**config.mk**
```make
export PLATFORM = asap7
export DESIGN_NAME = key_event_controller_flat
export DESIGN_NICKNAME = d
export VERILOG_FILES = /design/src/rtl/key_ctrl_pkg.sv /design/src/rtl/key_event_controller_if.sv /design/src/rtl/key_event_controller_tick_gen.sv /design/src/rtl/key_event_controller.sv /design/src/flat_wrapper.sv
export SDC_FILE = /design/constraint.sdc
export NUM_CORES = 1
export LEC_CHECK = 0
export BUFFER_PORTS_ARGS = -buffer_cell BUFx4_ASAP7_75t_R
export CORE_UTILIZATION = 49
export CORNER = TC
export DETAILED_ROUTE_END_ITERATION = 6
export GPL_TIMING_DRIVEN = 0
export PLACE_DENSITY = 0.65
export SLEW_MARGIN = 40
export SYNTH_ARGS = -nofsm -noshare
export SYNTH_HDL_FRONTEND = slang
export SYNTH_HIERARCHICAL = 1
export SYNTH_MINIMUM_KEEP_SIZE = 0
export SYNTH_SLANG_ARGS = --single-unit
```
**constraint.sdc**
```tcl
# times in ps, capacitances in fF
create_clock -name clk -period 480 [get_ports clk]
set_input_delay 48 -clock clk [delete_from_list [all_inputs] [get_ports clk]]
set_output_delay 48 -clock clk [all_outputs]
set_load 3 [all_outputs]
```
**src/rtl/key_ctrl_pkg.sv**
```systemverilog
// rtl/key_ctrl_pkg.sv - shared event codes and hold FSM states for the key event controller
package key_ctrl_pkg;

    localparam logic [1:0] EVT_PRESS  = 2'd0;
    localparam logic [1:0] EVT_LONG   = 2'd1;
    localparam logic [1:0] EVT_REPEAT = 2'd2;

    typedef enum logic [1:0] {
        ST_IDLE   = 2'd0,
        ST_HOLD   = 2'd1,
        ST_REPEAT = 2'd2
    } hold_state_t;

endpackage

```
**src/rtl/key_event_controller_if.sv**
```systemverilog
// rtl/key_event_controller_if.sv - key event stream handshake bundle
// master (controller): drives evt_valid, evt_key, evt_type, evt_overrun; samples evt_ready
// slave  (consumer)  : samples the event fields; drives evt_ready
interface key_evt_if #(
    parameter int N_KEYS = 5
);
    localparam int KW = $clog2(N_KEYS);

    logic          evt_valid;
    logic          evt_ready;
    logic [KW-1:0] evt_key;
    logic [1:0]    evt_type;
    logic          evt_overrun;

    modport master (
        output evt_valid, evt_key, evt_type, evt_overrun,
        input  evt_ready
    );

    modport slave (
        input  evt_valid, evt_key, evt_type, evt_overrun,
        output evt_ready
    );
endinterface

```
**src/rtl/key_event_controller_tick_gen.sv**
```systemverilog
// rtl/key_event_controller_tick_gen.sv - free-running hold-timer tick divider
// clk, rst_n : clock, synchronous active-low reset
// tick       : one-cycle pulse every TICK_DIV cycles (when count == TICK_DIV-1)
module tick_gen #(
    parameter int TICK_DIV = 100000
) (
    input  logic clk,
    input  logic rst_n,
    output logic tick
);
    localparam int CW = (TICK_DIV > 1) ? $clog2(TICK_DIV) : 1;

    logic [CW-1:0] r_cnt;
    logic          w_last;

    assign w_last = (r_cnt == CW'(TICK_DIV - 1));
    assign tick   = w_last;

    always_ff @(posedge clk) begin
        if (!rst_n) begin
            r_cnt <= '0;
        end else if (w_last) begin
            r_cnt <= '0;
        end else begin
            r_cnt <= r_cnt + 1'b1;
        end
    end
endmodule

```
**src/rtl/key_event_controller.sv**
```systemverilog
// rtl/key_event_controller.sv - turns debounced key levels into PRESS/LONG/REPEAT events
// clk, rst_n : clock, synchronous active-low reset
// key_level  : debounced key levels, 1 = pressed
// evt        : event stream (valid/ready, key index, type, overrun pulse)
import key_ctrl_pkg::*;

module key_event_controller #(
    parameter int N_KEYS       = 5,
    parameter int TICK_DIV     = 100000,
    parameter int LONG_TICKS   = 800,
    parameter int REPEAT_TICKS = 200
) (
    input  logic              clk,
    input  logic              rst_n,
    input  logic [N_KEYS-1:0] key_level,
    key_evt_if.master         evt
);
    localparam int KW   = $clog2(N_KEYS);
    localparam int HMAX = (LONG_TICKS > REPEAT_TICKS) ? LONG_TICKS : REPEAT_TICKS;
    localparam int HW   = $clog2(HMAX + 1);

    logic [N_KEYS-1:0] r_key_prev, r_pending;
    logic [KW-1:0]     r_rr_ptr, r_key, r_trk;
    logic              r_valid, r_overrun, r_long_pend;
    logic [1:0]        r_type, r_long_type;
    logic [HW-1:0]     r_hc;
    hold_state_t       r_state;

    logic [N_KEYS-1:0] w_rise, w_req, w_gnt_vec, w_pending_n;
    logic [KW:0]       w_scan;
    logic [KW-1:0]     w_gnt_idx, w_trk_n;
    logic              w_found, w_free, w_grant, w_load_long, w_tick, w_lp_n;
    logic [1:0]        w_lt_n;
    logic [HW-1:0]     w_hc_n;
    hold_state_t       w_state_n;

    tick_gen #(.TICK_DIV(TICK_DIV)) u_tick (.clk(clk), .rst_n(rst_n), .tick(w_tick));

    // A fresh rise competes in the same cycle as already-pending keys, giving
    // one cycle from rise to evt_valid when the slot is free.
    assign w_rise      = key_level & ~r_key_prev;
    assign w_req       = r_pending | w_rise;
    assign w_free      = ~r_valid | evt.evt_ready;
    assign w_grant     = w_free & w_found;
    assign w_load_long = w_free & ~w_found & r_long_pend;

    // Round-robin scan starting at r_rr_ptr, wrapping N_KEYS-1 -> 0.
    always_comb begin
        w_found   = 1'b0;
        w_gnt_idx = '0;
        w_scan    = '0;
        for (int j = 0; j < N_KEYS; j++) begin
            w_scan = {1'b0, r_rr_ptr} + (KW+1)'(j);
            if (w_scan >= (KW+1)'(N_KEYS)) w_scan = w_scan - (KW+1)'(N_KEYS);
            if (!w_found && w_req[w_scan[KW-1:0]]) begin
                w_found   = 1'b1;
                w_gnt_idx = w_scan[KW-1:0];
            end
        end
    end

    // A granted key keeps its pending bit only if it was already pending and
    // rose again this cycle (a second press queued behind the one just sent).
    always_comb begin
        w_gnt_vec = '0;
        if (w_grant) w_gnt_vec[w_gnt_idx] = 1'b1;
        for (int i = 0; i < N_KEYS; i++) begin
            w_pending_n[i] = w_gnt_vec[i] ? (r_pending[i] & w_rise[i])
                                          : (r_pending[i] | w_rise[i]);
        end
    end

    // Hold FSM next state. A PRESS grant always retracks; release discards any
    // unsent LONG/REPEAT; a threshold hit while long_pend is set just re-arms it.
    always_comb begin
        w_state_n = r_state;
        w_trk_n   = r_trk;
        w_hc_n    = r_hc;
        w_lp_n    = r_long_pend;
        w_lt_n    = r_long_type;
        if (w_load_long) w_lp_n = 1'b0;
        if (w_grant) begin
            w_state_n = ST_HOLD;
            w_trk_n   = w_gnt_idx;
            w_hc_n    = '0;
            w_lp_n    = 1'b0;
        end else begin
            case (r_state)
                ST_HOLD, ST_REPEAT: begin
                    if (!key_level[r_trk]) begin
                        w_state_n = ST_IDLE;
                        w_hc_n    = '0;
                        w_lp_n    = 1'b0;
                    end else if (w_tick) begin
                        if ((r_state == ST_HOLD && r_hc == HW'(LONG_TICKS - 1)) ||
                            (r_state == ST_REPEAT && r_hc == HW'(REPEAT_TICKS - 1))) begin
                            w_lp_n    = 1'b1;
                            w_lt_n    = (r_state == ST_HOLD) ? EVT_LONG : EVT_REPEAT;
                            w_hc_n    = '0;
                            w_state_n = ST_REPEAT;
                        end else begin
                            w_hc_n = r_hc + 1'b1;
                        end
                    end
                end
                default: ;
            endcase
        end
    end

    always_ff @(posedge clk) begin
        if (!rst_n) begin
            r_state     <= ST_IDLE;
            r_trk       <= '0;
            r_hc        <= '0;
            r_long_pend <= 1'b0;
            r_long_type <= EVT_PRESS;
        end else begin
            r_state     <= w_state_n;
            r_trk       <= w_trk_n;
            r_hc        <= w_hc_n;
            r_long_pend <= w_lp_n;
            r_long_type <= w_lt_n;
        end
    end

    always_ff @(posedge clk) begin
        if (!rst_n) begin
            r_key_prev <= '0;
            r_pending  <= '0;
            r_rr_ptr   <= '0;
            r_valid    <= 1'b0;
            r_key      <= '0;
            r_type     <= EVT_PRESS;
            r_overrun  <= 1'b0;
        end else begin
            r_key_prev <= key_level;
            r_pending  <= w_pending_n;
            r_overrun  <= |(w_rise & r_pending & ~w_gnt_vec);
            if (w_grant) begin
                r_rr_ptr <= (w_gnt_idx == KW'(N_KEYS - 1)) ? '0 : w_gnt_idx + 1'b1;
            end
            if (w_free) begin
                if (w_grant) begin
                    r_valid <= 1'b1;
                    r_key   <= w_gnt_idx;
                    r_type  <= EVT_PRESS;
                end else if (r_long_pend) begin
                    r_valid <= 1'b1;
                    r_key   <= r_trk;
                    r_type  <= r_long_type;
                end else begin
                    r_valid <= 1'b0;
                end
            end
        end
    end

    assign evt.evt_valid   = r_valid;
    assign evt.evt_key     = r_key;
    assign evt.evt_type    = r_type;
    assign evt.evt_overrun = r_overrun;
endmodule

```
**src/flat_wrapper.sv**
```systemverilog
// flat-port wrapper written by rule: the top's interface ports become plain ports
module key_event_controller_flat 
#(
    parameter int N_KEYS       = 5,
    parameter int TICK_DIV     = 100000,
    parameter int LONG_TICKS   = 800,
    parameter int REPEAT_TICKS = 200
)
  (clk, rst_n, key_level, evt_evt_valid, evt_evt_key, evt_evt_type, evt_evt_overrun, evt_evt_ready);
  key_evt_if #(.N_KEYS(N_KEYS)) evt_i ();
  input  logic clk;
  input  logic rst_n;
  input  logic [N_KEYS-1:0] key_level;
  output wire logic [$bits(evt_i.evt_valid)-1:0] evt_evt_valid;
  output wire logic [$bits(evt_i.evt_key)-1:0] evt_evt_key;
  output wire logic [$bits(evt_i.evt_type)-1:0] evt_evt_type;
  output wire logic [$bits(evt_i.evt_overrun)-1:0] evt_evt_overrun;
  input wire logic [$bits(evt_i.evt_ready)-1:0] evt_evt_ready;
  assign evt_evt_valid = evt_i.evt_valid;
  assign evt_evt_key = evt_i.evt_key;
  assign evt_evt_type = evt_i.evt_type;
  assign evt_evt_overrun = evt_i.evt_overrun;
  assign evt_i.evt_ready = evt_evt_ready;
  key_event_controller #(.N_KEYS(N_KEYS), .TICK_DIV(TICK_DIV), .LONG_TICKS(LONG_TICKS), .REPEAT_TICKS(REPEAT_TICKS)) u_core (.clk(clk), .rst_n(rst_n), .key_level(key_level), .evt(evt_i));
endmodule
```
# Word level (Yosys, flattened, before mapping)
# Cells that the tools add are included.
# classes
n_reduce_logical	23
n_lt_le_gt_ge	13
mux	56
addsub	12
n_eq_ne	10
bitwise_logic	24
# ops
op	n
$mux W3	13
$mux W10	3
$lt A3 B4 Y1 const B	7
$mux W1	26
$bmux W1 S3	6
$add A17 B1 Y17 const B	1
$eq A17 B17 Y1 const B	1
$ge A4 B3 Y1 const B	4
$and A5 B5 Y5	3
$sub A3 B3 Y3 const B	5
$mux W2	6
$add A10 B1 Y10 const B	1
$eq A10 B10 Y1 const B	1
$eq A10 B8 Y1 const B	1
$not A5 Y5	2
$add A3 B2 Y4 const B	2
$and A1 B1 Y1	8
$logic_and A1 B1 Y1	7
$ne A3 B2 Y1 const B	2
$or A1 B1 Y1	6
$reduce_and A3 Y1	2
$reduce_or A2 Y1	3
$mux W5	1
$or A5 B5 Y5	1
other kinds (17)	26
# totals
reg_bits	55
in_bits	8
out_inout_bits	7

# Logic depth before layout (Yosys ltp)
# Gate-level depths: netlist of run 1.
# logic_depth
word_depth	26
depth_mapped	12
depth_no_buf	10

# Modules after synthesis
# Netlist of run 1, hierarchy kept.
# modules_own_cells
mod	n_inst	seq_area_each_um2	area_per_inst_um2	cells_each
key_event_controller	1	11.081	39.920	330
tick_gen	1	4.957	11.635	84

# Worst setup path before layout of run 1
# No wires, ideal clock.
# synth_timing
path_type	reg2reg
startpoint	register u_core.r_rr_ptr[0]
endpoint	register u_core.r_overrun, in the netlist u_core/evt.evt_overrun
stages_incl_launch_ff	11
setup_time_ps	6.2
n_path_buf	1
arrival_ps	438.8
setup_slack_ps	35.0
cell_sequence	DFFHQNx1 -> BUFx2 -> AOI211x1 -> OA211x2 -> AO211x2 -> AOI221x1 -> OA211x2 -> OR3x2 -> OR4x1 -> AO32x1 -> OA31x2
# synth_via
elab_chain_cells	25
elab_cells_between_ends	57
# synth_lines
element	line	source
start, declared	key_event_controller.sv:23	logic [KW-1:0] r_rr_ptr, r_key, r_trk;
start signal, assigned	key_event_controller.sv:141	r_rr_ptr <= (w_gnt_idx == KW'(N_KEYS - 1)) ? '0 : w_gnt_idx + 1'b1;
branches (longest 21 deep; another with $add A3 B1 Y4)	--	
$mux W5 (*)	key_event_controller.sv:66	if (w_grant) w_gnt_vec[w_gnt_idx] = 1'b1;
$not A5 Y5 (*)	key_event_controller.sv:139	r_overrun <= |(w_rise & r_pending & ~w_gnt_vec);
$and A5 B5 Y5 (*)	key_event_controller.sv:139	
$reduce_or A5 Y1 (*)	key_event_controller.sv:139	
end signal, assigned	key_event_controller.sv:139	
end, declared	key_event_controller.sv:24	logic r_valid, r_overrun, r_long_pend;
# Every way passes the cells marked *. The select of a mux whose other input is x is not followed.
# A chain may end at the register's enable or synchronous reset.

# Final worst setup path of run 1
# layout_timing
startpoint	register u_core.r_rr_ptr[1]
endpoint	register u_core.r_overrun, in the netlist u_core/evt.evt_overrun
# Same word-level chain as after synthesis.

==> results.yml, run 1 <==
yosys:
  yosys.area.top_type: "DFFHQNx1"
  yosysUniqueCellTypes: 44
  synth-xor-area-share_pct: 2.80
  ys_seq_area_share_pct: 31.1
  netlist_instances: 414
  synth_fp_nets: 422
  yosysTopAreaCellShare_pct: 31.1
  syn_area_per_cell_um2: 0.125
  ys_top_cells_by_area: "DFFHQNx1 (31%), AND2x2 (6.3%), NAND2x1 (5.8%)"
  synthAdderAreaFrac_pct: 0.764
  synth_ff_type: "DFFHQNx1"
  ys_seq_elements: 55
  yosys.area_share.simple_pct: 32.7
  synth_compound_area_share_pct: 25.4
  synth_comb_area_leader: "simple AND/OR/NAND/NOR gates"
  synth.cell_area_um2: 51.6
  yosys_warnings: 34
  synthArstFlopShare_pct: 0
clock_network:
  clkTransAtPathRegs_ps: 59
  cts_buffer_depth: 2
  clk_latency_ps: 63
  cts_tree: "done"
  cts-htree-levels: 2
  cts_sinks: 55
  cts_root_buffer: "BUFx2"
  cts-buffers-inserted: 5
setup_path:
  startpoint: "u_core/r_rr_ptr[1]"
  rr_worst_depth: 12
  reg2reg_to: "u_core/evt.evt_overrun"
  cp.required_ps: 547
  critPathKind: "reg2reg"
  cp-start-kind: "register"
  endpoint_kind: "register"
  r2r_setup_slack_ps: 23
  r2r-start: "u_core/r_rr_ptr[1]"
  cp.arrival_ps: 524
  critPathMaxFanout: 10
sta:
  slew_headroom_pct: 76.2
  setup_violations: 0
  min_period_ps: 457
  finClkSkew_ps: 8.77
  grt_setup_unrepaired: "false"
  clock.fmax_mhz: 2190
  tightestPinTransition_ps: 76.0
  hold_ws_ps: 6.80
  hold_viol_final: 0
  drv_slew: 0
  tns_ps: 0
  timing.final.crit_share_pct: 95.1
global_routing:
  overflow: 0
  first_global_vias: 3367
  grt_pass1_wl_um: 1590
  grtUsageTotal_pct: 7.96
  grt_start_max_net_pins: 20
power:
  p_sw_mw: 0.310
  p_int_mw: 0.418
  p_total_mw: 0.728
  ir_drop_uv: 5420
  p_per_area_nw_per_um2: 12800
  switching_share_pct: 42.6
  p_seq_share_pct: 25.8
  power_leakage_nw: 50.9
  p_clk_share_pct: 11.5
  combPwrFrac_pct: 62.6
job:
  maxCapViolCount: 0
hold_path:
  min-delay-path-class: "in2reg"
  hold_end: "u_core/r_key_prev[1]"
  min_from: "key_level[1]"
  hold_depth: 2
drt:
  wl_per_cell_um: 1.86
  vias: 3717
  antenna_left: 0
  route.detailed.drc: 0
  avgViaCountPerCell: 7.20
  dr.pass1.iters: 4
  drt_iter0_markers: 106
  routed_wl_um: 958
final_layout:
  antenna_cells: 0
  syn_to_final_growth_pct: 9.93
  layout_commonest_cell: "DFFHQNx1"
  layout_common_cells: "DFFHQNx1 (54), INVx1 (43), AND2x2 (37)"
  drive_above_1_share_pct: 35.5
  layout.nets: 449
floorplan:
  die_y_um: 12.3
  pin_count: 15
  fp.dieW_um: 12.3
  core_um2: 102
  start_util_pct: 50.6
  dieArea_um2: 150
  num_rows: 37
status:
  outcome: "complete, no violations"
place:
  place_congestion: 0.556
  portBuffers: 14
  hpwl_um: 726
[timing repair]
item,CTS,global route
resized for setup,1,0
setup buffers,0,2
endpoints found under the setup margin,1,6
hold endpoints to repair,0,4
hold buffers,0,4
gates cloned,0,0
[final cells by class]
class / instances / area, µm²
Fill cell: 558 / 45.3
Multi-Input combinational cell: 299 / 31.8
Sequential cell: 55 / 16.1
Tap cell: 74 / 2.16
Inverter: 45 / 2.00
Timing Repair Buffer: 20 / 1.90
Buffer: 15 / 1.72
Clock buffer: 6 / 0.802
Clock inverter: 2 / 0.248
[synth_stat cells, types with 3 or more instances]
cell type,n
AO211x2,3
OR2x2,8
INVx1,43
BUFx6f,3
NOR2x1,20
AOI211x1,3
NAND2x1,34
OR3x1,15
XNOR2x2,5
OAI21x1,12
NAND3x1,3
DFFHQNx1,55
MAJx2,3
OA211x2,19
XOR2x2,4
AO32x1,7
OA21x2,19
AO21x1,18
AOI21x1,9
AND5x1,5
AND3x1,32
OA31x2,3
OR4x1,9
AND2x2,37
AND4x1,8
BUFx2,8
NOR3x1,3
[worst max-delay path, cell delays in order (launching register included)]
cell	delay, ps
DFFHQNx1	70
BUFx6f	29
NOR2x2	19
NAND2x1	33
AO22x1	39
AOI22x1	22
AOI221x1	36
BUFx3	35
AND2x2	26
AO21x1	37
OR4x1	48
AO32x1	36
OA31x2	24
[stage by stage]
| stage | std cells | utilization, % | area (µm²) | setup WS (ps) |
|---|---|---|---|---|
| finish | 516 | 55.6 | 56.7 | 23.4 |
| CTS | 510 | 55.1 | 56.2 | 0.324 |
| detailed placement | 502 | 54.1 | 55.1 | -1.97 |
| floorplan | 414 | - | 51.6 | 35.0 |
| global placement | 502 | 54.1 | 55.1 | -5.66 |
| global route | 516 | 55.6 | 56.7 | 11.7 |
[registers in the layout (all words and copies together), names as in the netlist, 3 cells and up]
name / count
u_core/u_tick/r_cnt: 17
u_core/r_trk: 3
u_core/r_hc: 10
u_core/evt.evt_key: 3
u_core/r_rr_ptr: 3
u_core/r_key_prev: 5
u_core/r_pending: 5
[power by group through the flow]
stage               clock network [mW]  logic, mW  registers, mW
floorplan                            0      0.391          0.191
global placement                     0      0.442          0.194
detailed placement                   0      0.442          0.194
CTS                             0.0856      0.444          0.188
global route                    0.0882      0.474          0.190
finish                          0.0839      0.456          0.188
[layer usage]
layer	global-route usage, %	part of all wire, %	wire [µm]	vias to the layer above
M7	0	0	0	-
M6	0	0	0	0
M5	1.05	1.3	12	0
M4	1.55	6.2	59	13
M3	16.8	51	486	165
M2	19.0	42	399	2018
M1	-	-	-	1521
[worst max path at each step]
stage	endpoint	slack [ps]	cells after the start
floorplan	u_core/evt.evt_overrun	35	10
global placement	u_core/evt.evt_overrun	-6	10
detailed placement	u_core/evt.evt_overrun	-2	10
CTS	u_core/evt.evt_overrun	0.3	10
global route	u_core/evt.evt_key[2]	12	12
finish	u_core/evt.evt_overrun	23	12
[cells by family (layout without fill, tap and decap cells)]
kind of cell / Yosys count / count (layout)
simple gates: 181 / 181
buf+inv: 60 / 88
compound gates: 106 / 106
flops: 55 / 55
fa+ha+maj: 3 / 3
xor+xnor: 9 / 9
Note: power is estimated with default switching activity, not from simulation.
==> run 2, diff against run 1 <==
--- a/config.mk
+++ b/config.mk
@@ -11,6 +11,7 @@
 export DETAILED_ROUTE_END_ITERATION = 6
 export GPL_TIMING_DRIVEN = 0
 export PLACE_DENSITY = 0.65
+export REMOVE_ABC_BUFFERS = 1
 export SLEW_MARGIN = 40
 export SYNTH_ARGS = -nofsm -noshare
 export SYNTH_HDL_FRONTEND = slang
==> run 2 against run 1 <==
Compared with the run above: power down 1.3%; worst setup slack worse by 4.9 ps; critical path depth down 1; routed wire length down 2.9%; clock skew down 0.96 ps; final area down 2.0%; non-clock buffer count down 10; clock power down 4.5%; sequential cell count unchanged; global-route usage down 0.27 points; hold slack worse by 1.7 ps; largest cell class unchanged.
==> results.yml, run 2 (synthesis gave the netlist of run 1 again) <==
status:
  outcome: "complete, no violations"
setup_path:
  cp.required_ps: 550
  reg2reg_to: "u_core/evt.evt_overrun"
  critPathKind: "reg2reg"
  r2r_setup_slack_ps: 18
  rr_worst_depth: 11
  critPathMaxFanout: 8
  endpoint: "u_core/evt.evt_overrun"
  cp-start-kind: "register"
  startpoint: "u_core/r_rr_ptr[2]"
  r2r-start: "u_core/r_rr_ptr[2]"
  endpoint_kind: "register"
  cp.arrival_ps: 532
drt:
  wl_per_cell_um: 1.84
  vias: 3667
  avgViaCountPerCell: 7.25
  route.detailed.drc: 0
  drt_iter0_markers: 169
  dr.pass1.iters: 3
  m2Wirelength_um: 406
  dr_wl_m3_um: 431
  m4_wirelength_um: 79
  antenna_left: 0
  routed_wl_um: 930
power:
  power_leakage_nw: 48.7
  switching_share_pct: 42.4
  combPwrFrac_pct: 62.3
  p_total_mw: 0.719
  ir_drop_uv: 6410
  p_sw_mw: 0.304
  p_seq_share_pct: 26.5
  p_clk_share_pct: 11.1
  p_per_area_nw_per_um2: 12900
  p_int_mw: 0.414
clock_network:
  cts-buffers-inserted: 5
  cts-htree-levels: 2
  cts_root_buffer: "BUFx2"
  clk_latency_ps: 63
  cts_tree: "done"
  clkTransAtPathRegs_ps: 53
  cts_buffer_depth: 2
  cts_sinks: 55
final_layout:
  layout.nets: 439
  largest_reg_flops: 17
  syn_to_final_growth_pct: 7.78
  layout_common_cells: "DFFHQNx1 (52), INVx1 (43), AND2x2 (37)"
  multi_input_area_um2: 31.8
  reg.largest.list: "u_core/u_tick/r_cnt (17), u_core/r_hc (10)"
  regMostFlops: "u_core/u_tick/r_cnt"
  antenna_cells: 0
  fillers: 538
  drive_above_1_share_pct: 34.7
  layout_commonest_cell: "DFFHQNx1"
  regArea_um2: 16.1
floorplan:
  dieArea_um2: 150
  die_y_um: 12.3
  core_um2: 102
  num_rows: 37
  fp.dieW_um: 12.3
  pin_count: 15
  start_util_pct: 50.6
sta:
  finClkSkew_ps: 7.80
  timing.final.crit_share_pct: 96.1
  finalWorstSetupSlack_ps: 18.5
  tightestPinTransition_ps: 92.6
  hold_viol_final: 0
  setup_violations: 0
  grt_setup_unrepaired: "false"
  min_period_ps: 462
  drv_slew: 0
  clock.fmax_mhz: 2170
  slew_headroom_pct: 71.1
global_routing:
  first_global_vias: 3268
  grt_pass1_wl_um: 1530
  grtUsageTotal_pct: 7.69
  grt_start_max_net_pins: 26
  overflow: 0
place:
  place_congestion: 0.589
  hpwl_um: 661
  portBuffers: 14
  pre_cts_slack_ps: -77.9
hold_path:
  min-delay-path-class: "in2reg"
job:
  maxCapViolCount: 0
[run 2: power groups by stage]
stage               Sequential (mW)  Combinational (mW)  Clock [mW]
CTS                           0.191               0.432      0.0813
detailed placement            0.210               0.403           0
global route                  0.192               0.466      0.0854
floorplan                     0.204               0.356           0
finish                        0.191               0.448      0.0801
global placement              0.210               0.403           0
[run 2: worst max-delay path: stages (launching register included)]
cell      delay [ps]
DFFHQNx2          82
BUFx3             36
AND2x2            23
AO32x1            32
OA211x2           39
OR3x1             48
AND5x1            37
OA21x2            23
AO21x1            37
OR4x1             48
AO32x1            37
OA31x2            25
[run 2: per-layer routing]
layer,GRT usage (%),share of wire [%],vias up
M7,0,0,-
M6,0,0,0
M5,1.49,1.4,0
M4,2.03,8.5,12
M3,14.1,46,172
M2,20.0,44,1982
M1,-,-,1501
[run 2: worst min-delay path by stage]
stage,startpoint,endpoint,cells after the start
finish,key_level[3],u_core/r_key_prev[3],2
global route,key_level[4],u_core/r_key_prev[4],2
CTS,key_level[2],u_core/r_key_prev[2],2
detailed placement,u_core/r_long_pend,u_core/evt.evt_valid,1
global placement,u_core/r_long_pend,u_core/evt.evt_valid,1
floorplan,rst_n,u_core/r_long_type[1],1
[run 2: through the flow]
step / utilization (%) / instances / instance area, µm² / hold slack, ps / TNS (ps)
detailed placement: 52.4 / 487 / 53.4 / 63.4 / -1433
finish: 54.5 / 506 / 55.6 / 5.08 / 0
floorplan: - / 399 / 49.8 / 49.9 / -78.9
CTS: 54.2 / 503 / 55.2 / 3.67 / 0
global route: 54.5 / 506 / 55.6 / 0.584 / 0
global placement: 52.4 / 487 / 53.4 / 63.5 / -1405
[run 2: layout make-up]
cell class | instances | share of cell area [%]
Inverter | 45 | 3.59
Clock buffer | 7 | 1.57
Sequential cell | 55 | 28.9
Timing Repair Buffer | 25 | 4.54
Tap cell | 74 | 3.88
Multi-Input combinational cell | 299 | 57.3
Clock inverter | 1 | 0.210
[run 2: what timing repair did]
item	4_1_cts	5_1_grt
hold endpoints to repair	0	1
resized for setup	3	1
endpoints found under the setup margin	32	6
cloned	0	0
setup buffers	8	2
hold buffers	0	1
==> run 3, diff against run 2 <==
--- a/config.mk
+++ b/config.mk
@@ -6,11 +6,13 @@
 export NUM_CORES = 1
 export LEC_CHECK = 0
 export BUFFER_PORTS_ARGS = -buffer_cell BUFx4_ASAP7_75t_R
-export CORE_UTILIZATION = 49
+export CELL_PAD_IN_SITES_DETAIL_PLACEMENT = 2
+export CELL_PAD_IN_SITES_GLOBAL_PLACEMENT = 2
+export CORE_UTILIZATION = 41
 export CORNER = TC
 export DETAILED_ROUTE_END_ITERATION = 6
 export GPL_TIMING_DRIVEN = 0
-export PLACE_DENSITY = 0.65
+export PLACE_DENSITY = 0.78
 export REMOVE_ABC_BUFFERS = 1
 export SLEW_MARGIN = 40
 export SYNTH_ARGS = -nofsm -noshare
==> run 3 against run 2 <==
Compared with the run above: combinational power up 1%; clock power fell by 6.0%; maximum frequency fell by 2.1%; non-clock buffer count fell by 1; critical endpoint unchanged; power is 0.23% higher; clock-buffer cell count unchanged; die area grew 16%; sequential share of layout area decreased by 0.076 points; sequential power barely moved; sequential cell count is the same.
==> results.yml, run 3 (synthesis gave the netlist of run 1 again) <==
setup_path:
  cp.required_ps: 538
  r2r-start: "u_core/r_rr_ptr[2]"
  cp-start-kind: "register"
  critPathKind: "reg2reg"
  startpoint: "u_core/r_rr_ptr[2]"
  r2r_setup_slack_ps: 8
  cp.arrival_ps: 529
  reg2reg_to: "u_core/evt.evt_overrun"
  rr_worst_depth: 11
  critPathMaxFanout: 14
  endpoint_kind: "register"
floorplan:
  core_um2: 124
  fp.dieW_um: 13.2
  dieArea_um2: 175
  start_util_pct: 41.7
  die_y_um: 13.2
  num_rows: 41
  pin_count: 15
drt:
  drt_iter0_markers: 96
  vias: 3703
  avgViaCountPerCell: 7.22
  dr.pass1.iters: 4
  route.detailed.drc: 0
  antenna_left: 0
  routed_wl_um: 1080
  wl_per_cell_um: 2.10
final_layout:
  fillers: 786
  antenna_cells: 0
  fin_area_um2: 55.7
  layout_commonest_cell: "DFFHQNx1"
  layout_common_cells: "DFFHQNx1 (52), INVx1 (42), AND2x2 (37)"
  reg.largest.list: "u_core/u_tick/r_cnt (17), u_core/r_hc (10)"
  drive_above_1_share_pct: 34.8
  syn_to_final_growth_pct: 8.06
  instances_no_fill: 513
  layout.nets: 438
  regMostFlops: "u_core/u_tick/r_cnt"
  largest_reg_flops: 17
global_routing:
  grtUsageTotal_pct: 7.60
  grt_pass1_wl_um: 1750
  first_global_vias: 3659
  gr-usage-m2_pct: 19.6
  grt_start_max_net_pins: 26
  grt_busiest_layer: "M2"
  overflow: 0
  grt_use_m4_pct: 1.83
  grt.m3_usage_pct: 14.6
power:
  power_leakage_nw: 48.5
  p_per_area_nw_per_um2: 12900
  p_total_mw: 0.720
  ir_drop_uv: 6210
sta:
  grt_setup_unrepaired: "false"
  min_period_ps: 472
  setup_violations: 0
  drv_slew: 0
  tightestPinTransition_ps: 96.7
  slew_headroom_pct: 69.8
  clock.fmax_mhz: 2120
  finClkSkew_ps: 4.48
  tns_ps: 0
  finalWorstSetupSlack_ps: 8.48
  timing.final.crit_share_pct: 98.2
  hold_viol_final: 0
clock_network:
  cts_tree: "done"
  cts_root_buffer: "BUFx4"
  clkTransAtPathRegs_ps: 30
  cts_sinks: 55
  cts_buffer_depth: 2
  cts-htree-levels: 2
  clk_latency_ps: 60
  cts-buffers-inserted: 5
hold_path:
  min_from: "key_level[2]"
  min-delay-path-class: "in2reg"
  hold_depth: 2
  hold_end: "u_core/r_key_prev[2]"
place:
  dp_cells: 495
  pre_cts_slack_ps: -89.4
  place_area_um2: 53.7
  hpwl_um: 793
  portBuffers: 14
  place_congestion: 0.571
job:
  maxCapViolCount: 0
status:
  outcome: "complete, no violations"
run 3: cell count changes in the layout (fill, tap and decap cells not counted), sizes merged:
cell and delta:
BUF -1
run 3: metal layers:
metal | share of wire (%) | routed length [µm]
M2 | 48 | 518
M6 | 0 | 0
M4 | 4.4 | 47
M5 | 0.56 | 6
M7 | 0 | 0
M3 | 47 | 504
run 3: critical path, stage by stage (launching register included):
cell      delay, ps
DFFHQNx2         75
BUFx6f           31
AND2x2           25
AO32x1           32
OA211x2          39
OR3x1            49
AND5x1           37
OA21x2           23
AO21x1           38
OR4x1            49
AO32x1           38
OA31x2           26
run 3: per-stage QoR:
| step | hold slack, ps | util (%) |
|---|---|---|
| final | 14.4 | 45.0 |
| after floorplan | 49.9 | - |
| after global placement | 61.7 | 43.4 |
| after detailed placement | 61.1 | 43.4 |
| after global routing | 11.1 | 45.0 |
| after CTS | 13.4 | 44.8 |
run 3: power by group:
group	switching (mW)	internal [mW]	leakage [nW]	total, mW
Clock	0.0428	0.0324	1.12	0.0753
Combinational	0.240	0.213	35.0	0.453
Sequential	0.0243	0.167	12.4	0.192
Total	0.307	0.413	48.5	0.720
run 3: final cells by class:
type | instances | area (µm²) | area share [%]
Sequential cell | 55 | 16.1 | 28.9
Inverter | 45 | 2.01 | 3.61
Clock buffer | 7 | 0.831 | 1.49
Multi-Input combinational cell | 299 | 31.8 | 57.1
Clock inverter | 1 | 0.0729 | 0.131
Timing Repair Buffer | 24 | 2.51 | 4.50
Tap cell | 82 | 2.39 | 4.29
run 3: how the worst max path moves through the flow:
stage | end | slack [ps] | depth (start not counted)
2_1_floorplan | u_core/evt.evt_overrun | -26 | 10
3_3_place_gp | u_core/evt.evt_overrun | -82 | 10
3_5_place_dp | u_core/evt.evt_overrun | -89 | 10
4_1_cts | u_core/evt.evt_overrun | 7 | 10
5_1_grt | u_core/evt.evt_overrun | 0.3 | 11
6_report | u_core/evt.evt_overrun | 8 | 11
run 3: what timing repair did:
item	4_1_cts	5_1_grt
setup buffers	7	3
gates resized for setup	4	1
hold buffers	0	0
endpoints found under the setup margin	32	2
